--- src/rtl/rgb2gray_pkg.sv ---
// rgb2gray_pkg: luma coefficients, shift amount and the pipeline stage record.
// RGB2GRAY_ROUND_EN selects round-to-nearest (K=128) instead of truncation (K=0).
package rgb2gray_pkg;
    localparam int COEF_R = 77;
    localparam int COEF_G = 150;
    localparam int COEF_B = 29;
    localparam int SHIFT = 8;
    localparam int STAGE_DATA_W = 32;
`ifdef RGB2GRAY_ROUND_EN
    localparam int ROUND_K = 128;
`else
    localparam int ROUND_K = 0;
`endif
    // Data field is sized for the widest supported accumulator (DATA_W <= 23).
    typedef struct packed {
        logic                    valid;
        logic                    last;
        logic [STAGE_DATA_W-1:0] data;
    } stage_t;
endpackage

--- src/rtl/rgb2gray_mac.sv ---
// rgb2gray_mac: stages S1 (three coefficient products) and S2 (rounded sum).
// Rounding constant comes from the package (RGB2GRAY_ROUND_EN).
module rgb2gray_mac
    import rgb2gray_pkg::*;
#(
    parameter int DATA_W = 8
) (
    input  logic              clk,
    input  logic              rst_n,
    input  logic              en,
    input  logic              clr,
    input  logic              in_valid,
    input  logic              in_last,
    input  logic [DATA_W-1:0] in_r,
    input  logic [DATA_W-1:0] in_g,
    input  logic [DATA_W-1:0] in_b,
    output stage_t            s2
);
    localparam int ACC_W = DATA_W + SHIFT;

    logic [ACC_W-1:0] p_r_q, p_g_q, p_b_q, p_r_d, p_g_d, p_b_d, sum;
    logic             s1_valid_q, s1_last_q, s1_valid_d, s1_last_d;
    stage_t           s2_q, s2_d;

    assign sum = p_r_q + p_g_q + p_b_q + ACC_W'(ROUND_K);
    assign s2 = s2_q;

    always_comb begin
        p_r_d = en ? ACC_W'(COEF_R) * ACC_W'(in_r) : p_r_q;
        p_g_d = en ? ACC_W'(COEF_G) * ACC_W'(in_g) : p_g_q;
        p_b_d = en ? ACC_W'(COEF_B) * ACC_W'(in_b) : p_b_q;
        s1_valid_d = clr ? 1'b0 : en ? in_valid : s1_valid_q;
        s1_last_d = en ? in_last : s1_last_q;
        s2_d = s2_q;
        if (en) begin
            s2_d.last = s1_last_q;
            s2_d.data = STAGE_DATA_W'(sum);
        end
        s2_d.valid = clr ? 1'b0 : en ? s1_valid_q : s2_q.valid;
    end

    always_ff @(posedge clk or negedge rst_n) begin
        if (!rst_n) begin
            p_r_q <= '0;
            p_g_q <= '0;
            p_b_q <= '0;
            s1_valid_q <= 1'b0;
            s1_last_q <= 1'b0;
            s2_q <= '0;
        end else begin
            p_r_q <= p_r_d;
            p_g_q <= p_g_d;
            p_b_q <= p_b_d;
            s1_valid_q <= s1_valid_d;
            s1_last_q <= s1_last_d;
            s2_q <= s2_d;
        end
    end
endmodule

--- src/rtl/rgb2gray_pipe.sv ---
// rgb2gray_pipe: 3-stage RGB to luma pipeline with frame tagging and frame counter.
// Define RGB2GRAY_ROUND_EN for round-to-nearest luma; default truncates.
module rgb2gray_pipe
    import rgb2gray_pkg::*;
#(
    parameter int DATA_W = 8,
    parameter int FRAME_PIXELS = 250000,
    parameter int CNT_W = 16
) (
    input  logic              clk,
    input  logic              rst_n,
    input  logic              clr,
    input  logic              in_valid,
    output logic              in_ready,
    input  logic [DATA_W-1:0] in_r,
    input  logic [DATA_W-1:0] in_g,
    input  logic [DATA_W-1:0] in_b,
    output logic              out_valid,
    input  logic              out_ready,
    output logic [DATA_W-1:0] out_data,
    output logic              out_last,
    output logic [CNT_W-1:0]  frame_cnt
);
    localparam int ACC_W = DATA_W + SHIFT;
    localparam int IDX_W = $clog2(FRAME_PIXELS);
    localparam logic [IDX_W-1:0] IDX_LAST = IDX_W'(FRAME_PIXELS - 1);

    logic             en, in_fire, out_fire, idx_wrap, unused_bits;
    logic [IDX_W-1:0] idx_q, idx_d;
    logic [CNT_W-1:0] frame_cnt_q, frame_cnt_d;
    stage_t           s2, s3_q, s3_d;

    // Whole pipeline advances together; clr blocks acceptance and any output transfer.
    assign en = !s3_q.valid | out_ready;
    assign in_ready = en & !clr;
    assign in_fire = in_valid & in_ready;
    assign out_fire = s3_q.valid & out_ready & !clr;
    assign idx_wrap = idx_q == IDX_LAST;

    assign out_valid = s3_q.valid;
    assign out_last = s3_q.last;
    assign out_data = s3_q.data[DATA_W-1:0];
    assign frame_cnt = frame_cnt_q;
    assign unused_bits = ^{s2.data[STAGE_DATA_W-1:ACC_W], s2.data[SHIFT-1:0],
                           s3_q.data[STAGE_DATA_W-1:DATA_W]};

    rgb2gray_mac #(.DATA_W(DATA_W)) u_mac (
        .clk      (clk),
        .rst_n    (rst_n),
        .en       (en),
        .clr      (clr),
        .in_valid (in_fire),
        .in_last  (idx_wrap),
        .in_r     (in_r),
        .in_g     (in_g),
        .in_b     (in_b),
        .s2       (s2)
    );

    always_comb begin
        idx_d = clr ? '0 : !in_fire ? idx_q : idx_wrap ? '0 : idx_q + 1'b1;
        frame_cnt_d = clr ? '0 : frame_cnt_q + CNT_W'(out_fire & s3_q.last);
        s3_d = s3_q;
        if (en) begin
            s3_d.last = s2.last;
            s3_d.data = STAGE_DATA_W'(s2.data[ACC_W-1:SHIFT]);
        end
        s3_d.valid = clr ? 1'b0 : en ? s2.valid : s3_q.valid;
    end

    always_ff @(posedge clk or negedge rst_n) begin
        if (!rst_n) begin
            idx_q <= '0;
            frame_cnt_q <= '0;
            s3_q <= '0;
        end else begin
            idx_q <= idx_d;
            frame_cnt_q <= frame_cnt_d;
            s3_q <= s3_d;
        end
    end
endmodule

--- config.mk ---
export PLATFORM = ihp-sg13g2
export DESIGN_NAME = rgb2gray_pipe
export DESIGN_NICKNAME = d
export VERILOG_FILES = /design/src/rtl/rgb2gray_pkg.sv /design/src/rtl/rgb2gray_mac.sv /design/src/rtl/rgb2gray_pipe.sv
export SDC_FILE = /design/constraint.sdc
export NUM_CORES = 1
export LEC_CHECK = 0
export BUFFER_PORTS_ARGS = -buffer_cell sg13g2_buf_2
export CAP_MARGIN = 40
export CORE_UTILIZATION = 45
export CTS_CLUSTER_SIZE = 6
export DETAILED_ROUTE_END_ITERATION = 8
export SYNTH_ARGS = -nofsm -noshare
export SYNTH_HDL_FRONTEND = slang
export SYNTH_SLANG_ARGS = --single-unit
--- constraint.sdc ---
create_clock -name clk -period 1.85 [get_ports clk]
set_input_delay 0.2775 -clock clk [delete_from_list [all_inputs] [get_ports clk]]
set_output_delay 0.2775 -clock clk [all_outputs]
set_load 0.05 [all_outputs]
==> results of run 1 <==
synth_stat cells, types with 28 or more instances:
library cell and number:
nand2_1 113, buf_1 78, nor2_1 129, a21oi_1 103
xor2_1 39, and2_1 30, xnor2_1 110, o21ai_1 136
nand3_1 45, inv_1 46, a22oi_1 28, dfrbpq_1 99
area by class of cell:
class	count	area, um2
multi-input combinational	932	9589
timing repair buffer	422	3395
inverter	46	252.2
clock inverter	13	70.76
clock buffer	17	749.3
sequential	99	4866
fill	1956	14520
cell usage in the layout, fill, tap and decap left out, types with 11 or more instances in the layout:
master / n
or2_1: 16
nand2_1: 109
nor2b_1: 14
and2_1: 30
a221oi_1: 22
xor2_1: 39
mux2_1: 26
xnor2_1: 110
buf_8: 11
inv_1: 58
dfrbpq_1: 90
nand3_1: 45
nand4_1: 17
a21oi_1: 101
a22oi_1: 28
o21ai_1: 136
nand2b_1: 19
a21o_1: 23
buf_2: 89
buf_1: 322
buf_16: 16
nor2_1: 126
nor3_1: 15
nand3b_1: 12
worst min-delay path: stages:
cell and delay [ns]:
buf_2 0.07, nand2_1 0.07, o21ai_1 0.06
metrics by stage:
stage	total power, W	hold slack (ns)	instance area (um2)	util	instances
2_1_floorplan	0.006381	0.2621	15440	-	1166
4_1_cts	0.009522	0.1900	18730	0.5601	1518
5_1_grt	0.01044	0.2116	18920	0.5658	1529
3_3_place_gp	0.007205	0.2715	17760	0.5312	1475
6_report	0.009848	0.2174	18920	0.5658	1529
3_5_place_dp	0.007291	0.2786	17760	0.5312	1475
sequential cells by signal, indices dropped and copies added (netlist names):
signal	cells
idx_q	18
frame_cnt	16
u_mac.p_g_q	15
u_mac.p_r_q	15
u_mac.p_b_q	13
u_mac.s2	10
out_data	8
out_last	1
out_valid	1
u_mac.s1_last_q	1
u_mac.s1_valid_q	1
logic make-up (layout without fill, tap and decap cells):
logic type	Yosys count	count (layout)	synth area share
simple gates	443	443	0.2453
compound gates	313	313	0.2018
xor+xnor	149	149	0.1409
buf+inv	135	498	0.06406
flops	99	99	0.3159
mux	27	27	0.03203
worst paths after layout:
kind / from / endpoint / slack (ns) / cells past startpoint
min in group asynchronous: rst_n / frame_cnt[0] / 0.23 / 1
setup reg to reg: u_mac.p_g_q[7] / u_mac.s2[11] / -0.15 / 15
hold reg to reg: u_mac.s2[10] / u_mac.s2[10] / 0.29 / 2
max in group asynchronous: rst_n / u_mac.p_r_q[0] / 1.07 / 3
hold / removal: in_valid / idx_q[0] / 0.22 / 3
setup / recovery: u_mac.p_g_q[7] / u_mac.s2[11] / -0.15 / 15
what timing repair did:
action / 4_1_cts / 5_1_grt
endpoints found under the setup margin: 5 / 9
resized for setup: 15 / 16
setup buffers: 14 / 12
pin swaps: 22 / 32
hold buffers: 0 / 0
cloned: 0 / 0
hold endpoints to repair: 0 / 0
routing by layer:
layer   share of wire  wire length [um]
Metal2           0.55             16870
Metal3           0.42             12820
Metal4          0.031               959
Metal5       0.000098                 3
power groups by stage:
stage	Combinational (W)	Sequential (W)	Clock (W)
after global placement	0.00344	0.00376	0
after detailed placement	0.00352	0.00377	0
after CTS	0.00377	0.00375	0.00200
after global routing	0.00456	0.00379	0.00208
after floorplan	0.00257	0.00381	0
final	0.00414	0.00375	0.00197
==> impl_metrics.env, run 1 <==
export IMPL_run_status="finished, violations left"
export IMPL_violations="fanout limit, setup timing"
export IMPL_core_area_um2=33440
export IMPL_detail_route_vias_per_cell=5.781
export IMPL_grtUsagemetal2=0.2152
export IMPL_use_metal3=0.1294
export IMPL_power_frac_comb=0.420
export IMPL_setup_violations=6
export IMPL_drv_slew=0
export IMPL_cts_sinks=99
export IMPL_grt_pass1_wl_mm=50.43
export IMPL_cp_start_kind="register"
export IMPL_synth_avg_cell_area_um2=13.17
export IMPL_netlist_area_leader_share=0.3159
export IMPL_crit_required_ns=2.03
export IMPL_finalHoldViolCount=0
export IMPL_grt_use_metal4=0.0009108
export IMPL_post_route_period_util=1.081
export IMPL_power_leakage_nw=1000
export IMPL_slew_headroom=0.8895
export IMPL_grt_pass1_vias=8739
export IMPL_path_clk_slew_ns=0.03
export IMPL_synth_ff_type="dfrbpq_1"
export IMPL_critPathCaptureType="register"
export IMPL_nWellTaps=0
export IMPL_synth_distinct_cells=33
export IMPL_grt_max_degree=17
export IMPL_die_h_um=219.7
export IMPL_skew_ns=0.007032
export IMPL_dr_pass1_iters=4
export IMPL_netlist_instances=1166
export IMPL_worst_pin_slew_ns=0.2772
export IMPL_grt_antenna_before_repair=0
export IMPL_synth_seq_cells=99
export IMPL_min_period_ns=2.000
export IMPL_place_ws_ns=-0.1939
export IMPL_syn_area_um2=15350
export IMPL_nNetsFinal=1547
export IMPL_hold_path_class="in2reg"
export IMPL_crit_chain="xnor2_1 > xnor2_1 > buf_2 > nor4_2 > a221oi_1 > a221oi_1 > buf_2 > a21oi_2 > buf_2 > o21ai_1 > buf_2 > a21o_1 > nand4_1 > xnor2_1 > a21oi_1"
export IMPL_numCtsBuffers=17
export IMPL_routed_wl_mm=30.65
export IMPL_busiest_layer="Metal2"
export IMPL_antenna_left=0
export IMPL_route_detailed_drc=0
export IMPL_gp_congestion=0.4966
export IMPL_power_density_nw_per_um2=520.5
export IMPL_vdd_drop_max_uv=14260
export IMPL_critPathTopFamily="compound AO/OA/AOI/OAI gates"
export IMPL_cp_slowest_stage_delay_ns=0.18
export IMPL_cp_common_cell="buf_2"
export IMPL_fin_tns_setup_ns=-0.6668
export IMPL_gr_total_overflow=0
export IMPL_drtIter0Drc=488
export IMPL_maxCapViolCount=0
export IMPL_io_buffers=55
export IMPL_clkPwrFrac=0.200
export IMPL_crit_fanout=4
export IMPL_p_int_w=0.006868
export IMPL_clockRootBuffer="buf_8"
export IMPL_rsz0062_at_grt="yes"
export IMPL_drv_fanout=1
export IMPL_timing_fmax_ghz=0.5000
export IMPL_seq_power_share=0.380
export IMPL_ios=56
export IMPL_std_cell_rows=48
export IMPL_p_sw_w=0.002980
export IMPL_clock_latency_ns=0.30
export IMPL_ys_seq_area_frac=0.3159
export IMPL_cts_max_path_buffers=2
export IMPL_die_x_um=219.7
export IMPL_h_tree_depth=4
export IMPL_crit_arrival_ns=2.18
export IMPL_synthToLayoutAreaGrowth_pct=23.26
export IMPL_layout_drive_gt1_share=0.09549
export IMPL_cp_num_buf_inv=4
export IMPL_synth_nets=1195
export IMPL_antenna_cells=0
export IMPL_synth_top_cell_by_area="dfrbpq_1"
export IMPL_vias=8839
export IMPL_switching_share=0.3025
export IMPL_slowest_stage="dfrbpq_2"
export IMPL_setup_ws_ns=-0.1502
export IMPL_yosys_warnings=1
export IMPL_critPathKind="reg2reg"
export IMPL_die_area_um2=48270
export IMPL_hpwl_mm=24.11
export IMPL_wl_per_cell_um=20.04
export IMPL_initial_utilization=0.4590
export IMPL_cts_tree="done"
export IMPL_grt_usage=0.08416
export IMPL_synth_area_leaders="dfrbpq_1, xnor2_1, o21ai_1, nor2_1, a21oi_1"
Note: power is estimated with default switching activity, not from simulation.
==> run 2, diff against run 1 <==
--- a/config.mk
+++ b/config.mk
@@ -7,7 +7,7 @@
 export LEC_CHECK = 0
 export BUFFER_PORTS_ARGS = -buffer_cell sg13g2_buf_2
 export CAP_MARGIN = 40
-export CORE_UTILIZATION = 45
+export CORE_UTILIZATION = 31
 export CTS_CLUSTER_SIZE = 6
 export DETAILED_ROUTE_END_ITERATION = 8
 export SYNTH_ARGS = -nofsm -noshare
==> run 2 against run 1 <==
  * The flow still finishes with violations (fanout limit, setup timing)
  * First-iteration DRC count up 21%
  * Non-clock buffer count down 13
  * Clock skew down 0.0012 ns
  * Clock power about the same
  * Total power down 2.1%
  * Sequential power about the same
  * Register-to-register slack worse by 0.02 ns
  * Flip-flop and latch count unchanged
  * Global-route usage down 2.4 points
  * Wire length up 0.43%
  * Setup slack worse by 0.024 ns
==> impl_metrics.env, run 2 (synthesis results as in run 1) <==
export IMPL_run_status="finished, violations left"
export IMPL_violations="fanout limit, setup timing"
export IMPL_slew_headroom=0.8608
export IMPL_wl_metal3_mm=12.97
export IMPL_nNetsFinal=1534
export IMPL_crit_end="u_mac.s2[14]"
export IMPL_cts_sinks=99
export IMPL_whs_ns=0.1485
export IMPL_fin_tns_setup_ns=-0.6721
export IMPL_vias=8875
export IMPL_top_register="idx_q"
export IMPL_seq_power_share=0.387
export IMPL_setup_ws_ns=-0.1744
export IMPL_io_buffers=55
export IMPL_cts_hold_fix_buffers=0
export IMPL_grt_max_degree=17
export IMPL_drv_slew=0
export IMPL_grt_pass1_wl_mm=50.13
export IMPL_wl_per_cell_um=20.30
export IMPL_wl_metal2_mm=16.95
export IMPL_core_area_um2=48720
export IMPL_cts_tree="done"
export IMPL_power_leakage_nw=1965
export IMPL_top_layer="Metal5"
export IMPL_layout_drive_gt1_share=0.09169
export IMPL_clkPwrFrac=0.202
export IMPL_h_tree_depth=4
export IMPL_antenna_cells=0
export IMPL_layout_commonest_cell="buf_1"
export IMPL_path_clk_slew_ns=0.03
export IMPL_rsz0062_at_grt="yes"
export IMPL_detail_route_vias_per_cell=5.854
export IMPL_routed_wl_mm=30.78
export IMPL_timing_fmax_ghz=0.4940
export IMPL_gr_total_overflow=0
export IMPL_final_cell_mix="buf_1, o21ai_1, nor2_1"
export IMPL_numCtsBuffers=17
export IMPL_maxCapViolCount=0
export IMPL_vdd_drop_max_uv=16680
export IMPL_setup_violations=5
export IMPL_hold_path_class="in2reg"
export IMPL_hpwl_mm=24.41
export IMPL_post_route_period_util=1.094
export IMPL_place_area_um2=17680
export IMPL_worst_pin_slew_ns=0.3490
export IMPL_antenna_left=0
export IMPL_metal4_length_um=839
export IMPL_route_detailed_drc=0
export IMPL_finalHoldViolCount=0
export IMPL_critPathCaptureType="register"
export IMPL_die_x_um=257.5
export IMPL_drtIter0Drc=590
export IMPL_min_from="clr"
export IMPL_grt_pass1_vias=8633
export IMPL_power_frac_comb=0.411
export IMPL_power_w=0.009645
export IMPL_grt_usage=0.06003
export IMPL_cts_max_path_buffers=2
export IMPL_gp_congestion=0.4743
export IMPL_std_cell_rows=58
export IMPL_reg2reg_depth=14
export IMPL_initial_utilization=0.3151
export IMPL_power_density_nw_per_um2=512.3
export IMPL_die_h_um=257.5
export IMPL_design_area_um2=18830
export IMPL_crit_required_ns=2.02
export IMPL_dr_pass1_iters=5
export IMPL_clockRootBuffer="buf_8"
export IMPL_reg2reg_slack_ns=-0.17
export IMPL_largest_reg_flops=18
export IMPL_crit_fanout=5
export IMPL_grt_antenna_before_repair=0
export IMPL_skew_ns=0.005791
export IMPL_nWellTaps=0
export IMPL_min_period_ns=2.024
export IMPL_die_area_um2=66320
export IMPL_crit_start="u_mac.p_r_q[7]"
export IMPL_drv_fanout=1
export IMPL_reg2reg_from="u_mac.p_r_q[7]"
export IMPL_r2r_end="u_mac.s2[14]"
export IMPL_critPathKind="reg2reg"
export IMPL_ios=56
export IMPL_synthToLayoutAreaGrowth_pct=22.63
export IMPL_p_sw_w=0.002902
export IMPL_switching_share=0.3009
export IMPL_p_int_w=0.006740
export IMPL_fillerInstances=3109
export IMPL_clock_latency_ns=0.29
export IMPL_crit_arrival_ns=2.20
export IMPL_place_ws_ns=-0.2254
export IMPL_cp_start_kind="register"
-- run 2: cell count changes in the layout (fill, tap and decap cells not counted), moves of 2 or more --
cell | previous run | this run
buf_1 | 322 | 313
buf_2 | 89 | 86
buf_8 | 11 | 8
dfrbpq_1 | 90 | 93
dfrbpq_2 | 9 | 6
a21oi_1 | 101 | 99
a21oi_2 | 3 | 5
nand2_1 | 109 | 111
nand2_2 | 4 | 2
nor3_1 | 15 | 13
nor3_2 | 2 | 4
-- run 2: area by class of cell --
type / instances / area (um2) / share of cell area
timing repair buffer: 409 / 3291 / 0.1748
multi-input combinational: 932 / 9602 / 0.5100
inverter: 46 / 252.2 / 0.01340
clock buffer: 17 / 749.3 / 0.03980
sequential: 99 / 4861 / 0.2582
clock inverter: 13 / 70.76 / 0.003759
-- run 2: power by group through the flow --
stage	Sequential, W	Combinational (W)	Clock [W]
finish	0.00373	0.00396	0.00195
global route	0.00378	0.00437	0.00205
CTS	0.00374	0.00363	0.00199
detailed placement	0.00376	0.00357	0
global placement	0.00375	0.00348	0
floorplan	0.00381	0.00257	0
-- run 2: per-layer routing --
metal / global-route usage / up-vias
Metal5: 0 / -
Metal1: - / 4742
Metal4: 0.0003910 / 2
Metal2: 0.1513 / 3947
Metal3: 0.09387 / 184
-- run 2: worst min-delay path by stage --
| stage | cells after the start | slack (ns) | endpoint |
|---|---|---|---|
| 2_1_floorplan | 2 | 0.26 | u_mac.s2[9] |
| 3_3_place_gp | 2 | 0.27 | u_mac.s2[13] |
| 3_5_place_dp | 2 | 0.28 | u_mac.s2[13] |
| 4_1_cts | 2 | 0.12 | frame_cnt[1] |
| 5_1_grt | 2 | 0.14 | frame_cnt[1] |
| 6_report | 2 | 0.15 | frame_cnt[1] |
-- run 2: what timing repair did --
| item | 4_1_cts | 5_1_grt |
|---|---|---|
| setup buffers | 1 | 19 |
| cloned | 0 | 0 |
| resized for setup | 5 | 25 |
| pin swaps | 10 | 45 |
| setup endpoints to repair | 5 | 14 |
-- run 2: worst max-delay path, stage by stage, from the launching register on --
cell and delay [ns]:
dfrbpq_2 0.19, xnor2_1 0.10, xnor2_1 0.14, buf_8 0.11
mux2_2 0.17, a221oi_1 0.16, a221oi_1 0.09, o21ai_1 0.14
buf_2 0.12, or4_1 0.10, buf_1 0.08, and4_1 0.18
o21ai_1 0.08, or4_1 0.21, nand4_1 0.05
-- run 2: stage by stage --
step | util | instances
after floorplan | - | 1166
after global placement | 0.3629 | 1467
after detailed placement | 0.3629 | 1467
after CTS | 0.3804 | 1498
after global routing | 0.3864 | 1516
final | 0.3864 | 1516
==> run 3, diff against run 2 <==
--- a/config.mk
+++ b/config.mk
@@ -10,6 +10,8 @@
 export CORE_UTILIZATION = 31
 export CTS_CLUSTER_SIZE = 6
 export DETAILED_ROUTE_END_ITERATION = 8
+export PLACE_DENSITY_LB_ADDON = 0.1
+export SLEW_MARGIN = 40
 export SYNTH_ARGS = -nofsm -noshare
 export SYNTH_HDL_FRONTEND = slang
 export SYNTH_SLANG_ARGS = --single-unit
==> constraint.sdc (replaced) <==
create_clock -name clk -period 1.8 [get_ports clk]
set_input_delay 0.27 -clock clk [delete_from_list [all_inputs] [get_ports clk]]
set_output_delay 0.27 -clock clk [all_outputs]
set_load 0.05 [all_outputs]
==> run 3 against run 2 <==
  * The run still ends with fanout limit, setup timing unresolved
  * Hold slack improved by 0.033 ns
  * Critical path depth increased by 3
  * Global-route usage increased by 0.65 points
  * Utilization increased by 1.3 points
  * Total power increased by 3.6%
  * Sequential share of layout area decreased by 0.82 points
  * Design area increased by 3.2%
  * Clock power increased by 4%
  * Maximum frequency increased by 0.23%
  * Critical path type unchanged
  * Critical endpoint is now u_mac.s2[13]
  * Largest power group unchanged
==> impl_metrics.env, run 3 (synthesis results as in run 1) <==
export IMPL_crit_fanout=6
export IMPL_critPathCaptureType="register"
export IMPL_cts_sinks=99
export IMPL_layout_drive_gt1_share=0.09799
export IMPL_slowest_stage="or4_1"
export IMPL_crit_start="u_mac.p_g_q[7]"
export IMPL_top_register="idx_q"
export IMPL_crit_chain="xnor2_1 > xnor2_1 > buf_1 > buf_2 > nor4_2 > a221oi_1 > a221oi_1 > buf_2 > o21ai_1 > buf_2 > or4_1 > nand4_1 > buf_2 > buf_2 > nand2_2 > xnor2_1 > o21ai_1"
export IMPL_grt_max_degree=17
export IMPL_power_density_nw_per_um2=514.0
export IMPL_cp_slowest_stage_delay_ns=0.22
export IMPL_slew_headroom=0.8925
export IMPL_violations="fanout limit, setup timing"
export IMPL_antenna_cells=0
export IMPL_place_area_um2=18100
export IMPL_core_area_um2=48720
export IMPL_metal4_length_um=389
export IMPL_multi_input_area_um2=9618
export IMPL_route_detailed_drc=0
export IMPL_fillerInstances=3208
export IMPL_die_area_um2=66320
export IMPL_nNetsFinal=1610
export IMPL_drtIter0Drc=371
export IMPL_initial_utilization=0.3151
export IMPL_gp_congestion=0.4663
export IMPL_final_util=0.3989
export IMPL_std_cell_rows=58
export IMPL_reg2reg_slack_ns=-0.22
export IMPL_finalHoldViolCount=0
export IMPL_synthToLayoutAreaGrowth_pct=26.62
export IMPL_grt_pass1_vias=9133
export IMPL_crit_required_ns=1.98
export IMPL_grt_pass1_wl_mm=54.06
export IMPL_worst_pin_slew_ns=0.2695
export IMPL_cp_start_kind="register"
export IMPL_die_x_um=257.5
export IMPL_min_period_ns=2.020
export IMPL_path_clk_slew_ns=0.03
export IMPL_largest_reg_flops=18
export IMPL_register_area_um2=4859
export IMPL_layout_commonest_cell="buf_1"
export IMPL_hold_depth=3
export IMPL_skew_ns=0.01178
export IMPL_critPathKind="reg2reg"
export IMPL_power_leakage_nw=1911
export IMPL_antenna_left=0
export IMPL_vias=9001
export IMPL_routed_wl_mm=33.48
export IMPL_h_tree_depth=4
export IMPL_wl_metal3_mm=14.96
export IMPL_r2r_end="u_mac.s2[13]"
export IMPL_detail_route_vias_per_cell=5.654
export IMPL_drv_fanout=1
export IMPL_cp_common_cell="buf_2"
export IMPL_clockRootBuffer="buf_8"
export IMPL_rsz0062_at_grt="yes"
export IMPL_drv_slew=0
export IMPL_grt_antenna_before_repair=0
export IMPL_grt_usage=0.06648
export IMPL_post_route_period_util=1.122
export IMPL_io_buffers=55
export IMPL_gr_total_overflow=0
export IMPL_timing_fmax_ghz=0.4951
export IMPL_setup_violations=6
export IMPL_numCtsBuffers=17
export IMPL_setup_ws_ns=-0.2197
export IMPL_hold_path_class="in2reg"
export IMPL_ios=56
export IMPL_dr_pass1_iters=5
export IMPL_vdd_drop_max_uv=83470
export IMPL_cts_tree="done"
export IMPL_crit_arrival_ns=2.20
export IMPL_reg2reg_from="u_mac.p_g_q[7]"
export IMPL_design_area_um2=19440
export IMPL_hpwl_mm=26.90
export IMPL_min_from="in_valid"
export IMPL_wl_per_cell_um=21.03
export IMPL_wl_metal2_mm=18.13
export IMPL_final_cell_mix="buf_1, o21ai_1, nor2_1"
export IMPL_min_to="u_mac.s1_valid_q"
export IMPL_reg2reg_depth=17
export IMPL_run_status="finished, violations left"
export IMPL_nWellTaps=0
export IMPL_maxCapViolCount=0
export IMPL_cts_max_path_buffers=2
export IMPL_die_h_um=257.5
export IMPL_clock_latency_ns=0.30
run 3: changes by cell type in the layout (fill, tap and decap cells not counted), moves of 2 or more:
cell | previous run | this run
buf_2 | 86 | 96
nor2b_2 | 1 | 3
nand2_2 | 2 | 5
nand2_1 | 111 | 108
buf_1 | 313 | 377
nor2b_1 | 15 | 13
run 3: per-layer routing:
metal   share of wire  global-route usage  up-vias
Metal3           0.45              0.1112       83
Metal1              -                   -     4917
Metal4          0.012                   0        2
Metal2           0.54              0.1590     3999
Metal5       0.000060                   0        -
run 3: how the worst max path moves through the flow:
stage / slack, ns / end
2_1_floorplan: -0.17 / u_mac.s2[14]
3_3_place_gp: -0.20 / u_mac.p_r_q[11]
3_5_place_dp: -0.21 / u_mac.p_r_q[13]
4_1_cts: -0.15 / u_mac.s2[14]
5_1_grt: -0.35 / u_mac.s2[12]
6_report: -0.22 / u_mac.s2[13]
run 3: timing repair:
action,in CTS,in global routing
hold endpoints to repair,0,0
setup buffers,6,45
pin swaps,7,48
setup endpoints to repair,6,18
resized for setup,4,25
hold buffers,0,0
run 3: cell type report:
class | instances | area share
clock inverters | 13 | 0.003640
multi-input cells | 932 | 0.4948
clock buffers | 17 | 0.03855
inverters | 46 | 0.01316
repair buffers | 485 | 0.1999
flip-flops and latches | 99 | 0.2500
run 3: stage by stage:
stage | instances | TNS, ns | total power (W) | hold WS (ns) | worst slack [ns]
3_5_place_dp | 1512 | -3.468 | 0.007675 | 0.2787 | -0.2132
5_1_grt | 1592 | -2.138 | 0.01060 | 0.1691 | -0.3517
6_report | 1592 | -1.024 | 0.009990 | 0.1811 | -0.2197
2_1_floorplan | 1166 | -0.8309 | 0.006569 | 0.2621 | -0.1713
3_3_place_gp | 1512 | -2.674 | 0.007659 | 0.2729 | -0.1969
4_1_cts | 1548 | -0.6074 | 0.009816 | 0.1624 | -0.1475
run 3: power breakdown:
group / internal [W] / switching (W)
registers: 0.00360 / 0.000235
clock network: 0.00135 / 0.000674
logic: 0.00197 / 0.00215
total: 0.00693 / 0.00306
run 3: critical path, delay by kind of cell, from the launching register on:
family | cells | cell delay [ns]
flops | 1 | 0.18
compound gates | 4 | 0.33
simple gates | 4 | 0.43
buf+inv | 6 | 0.61
xor+xnor | 3 | 0.36
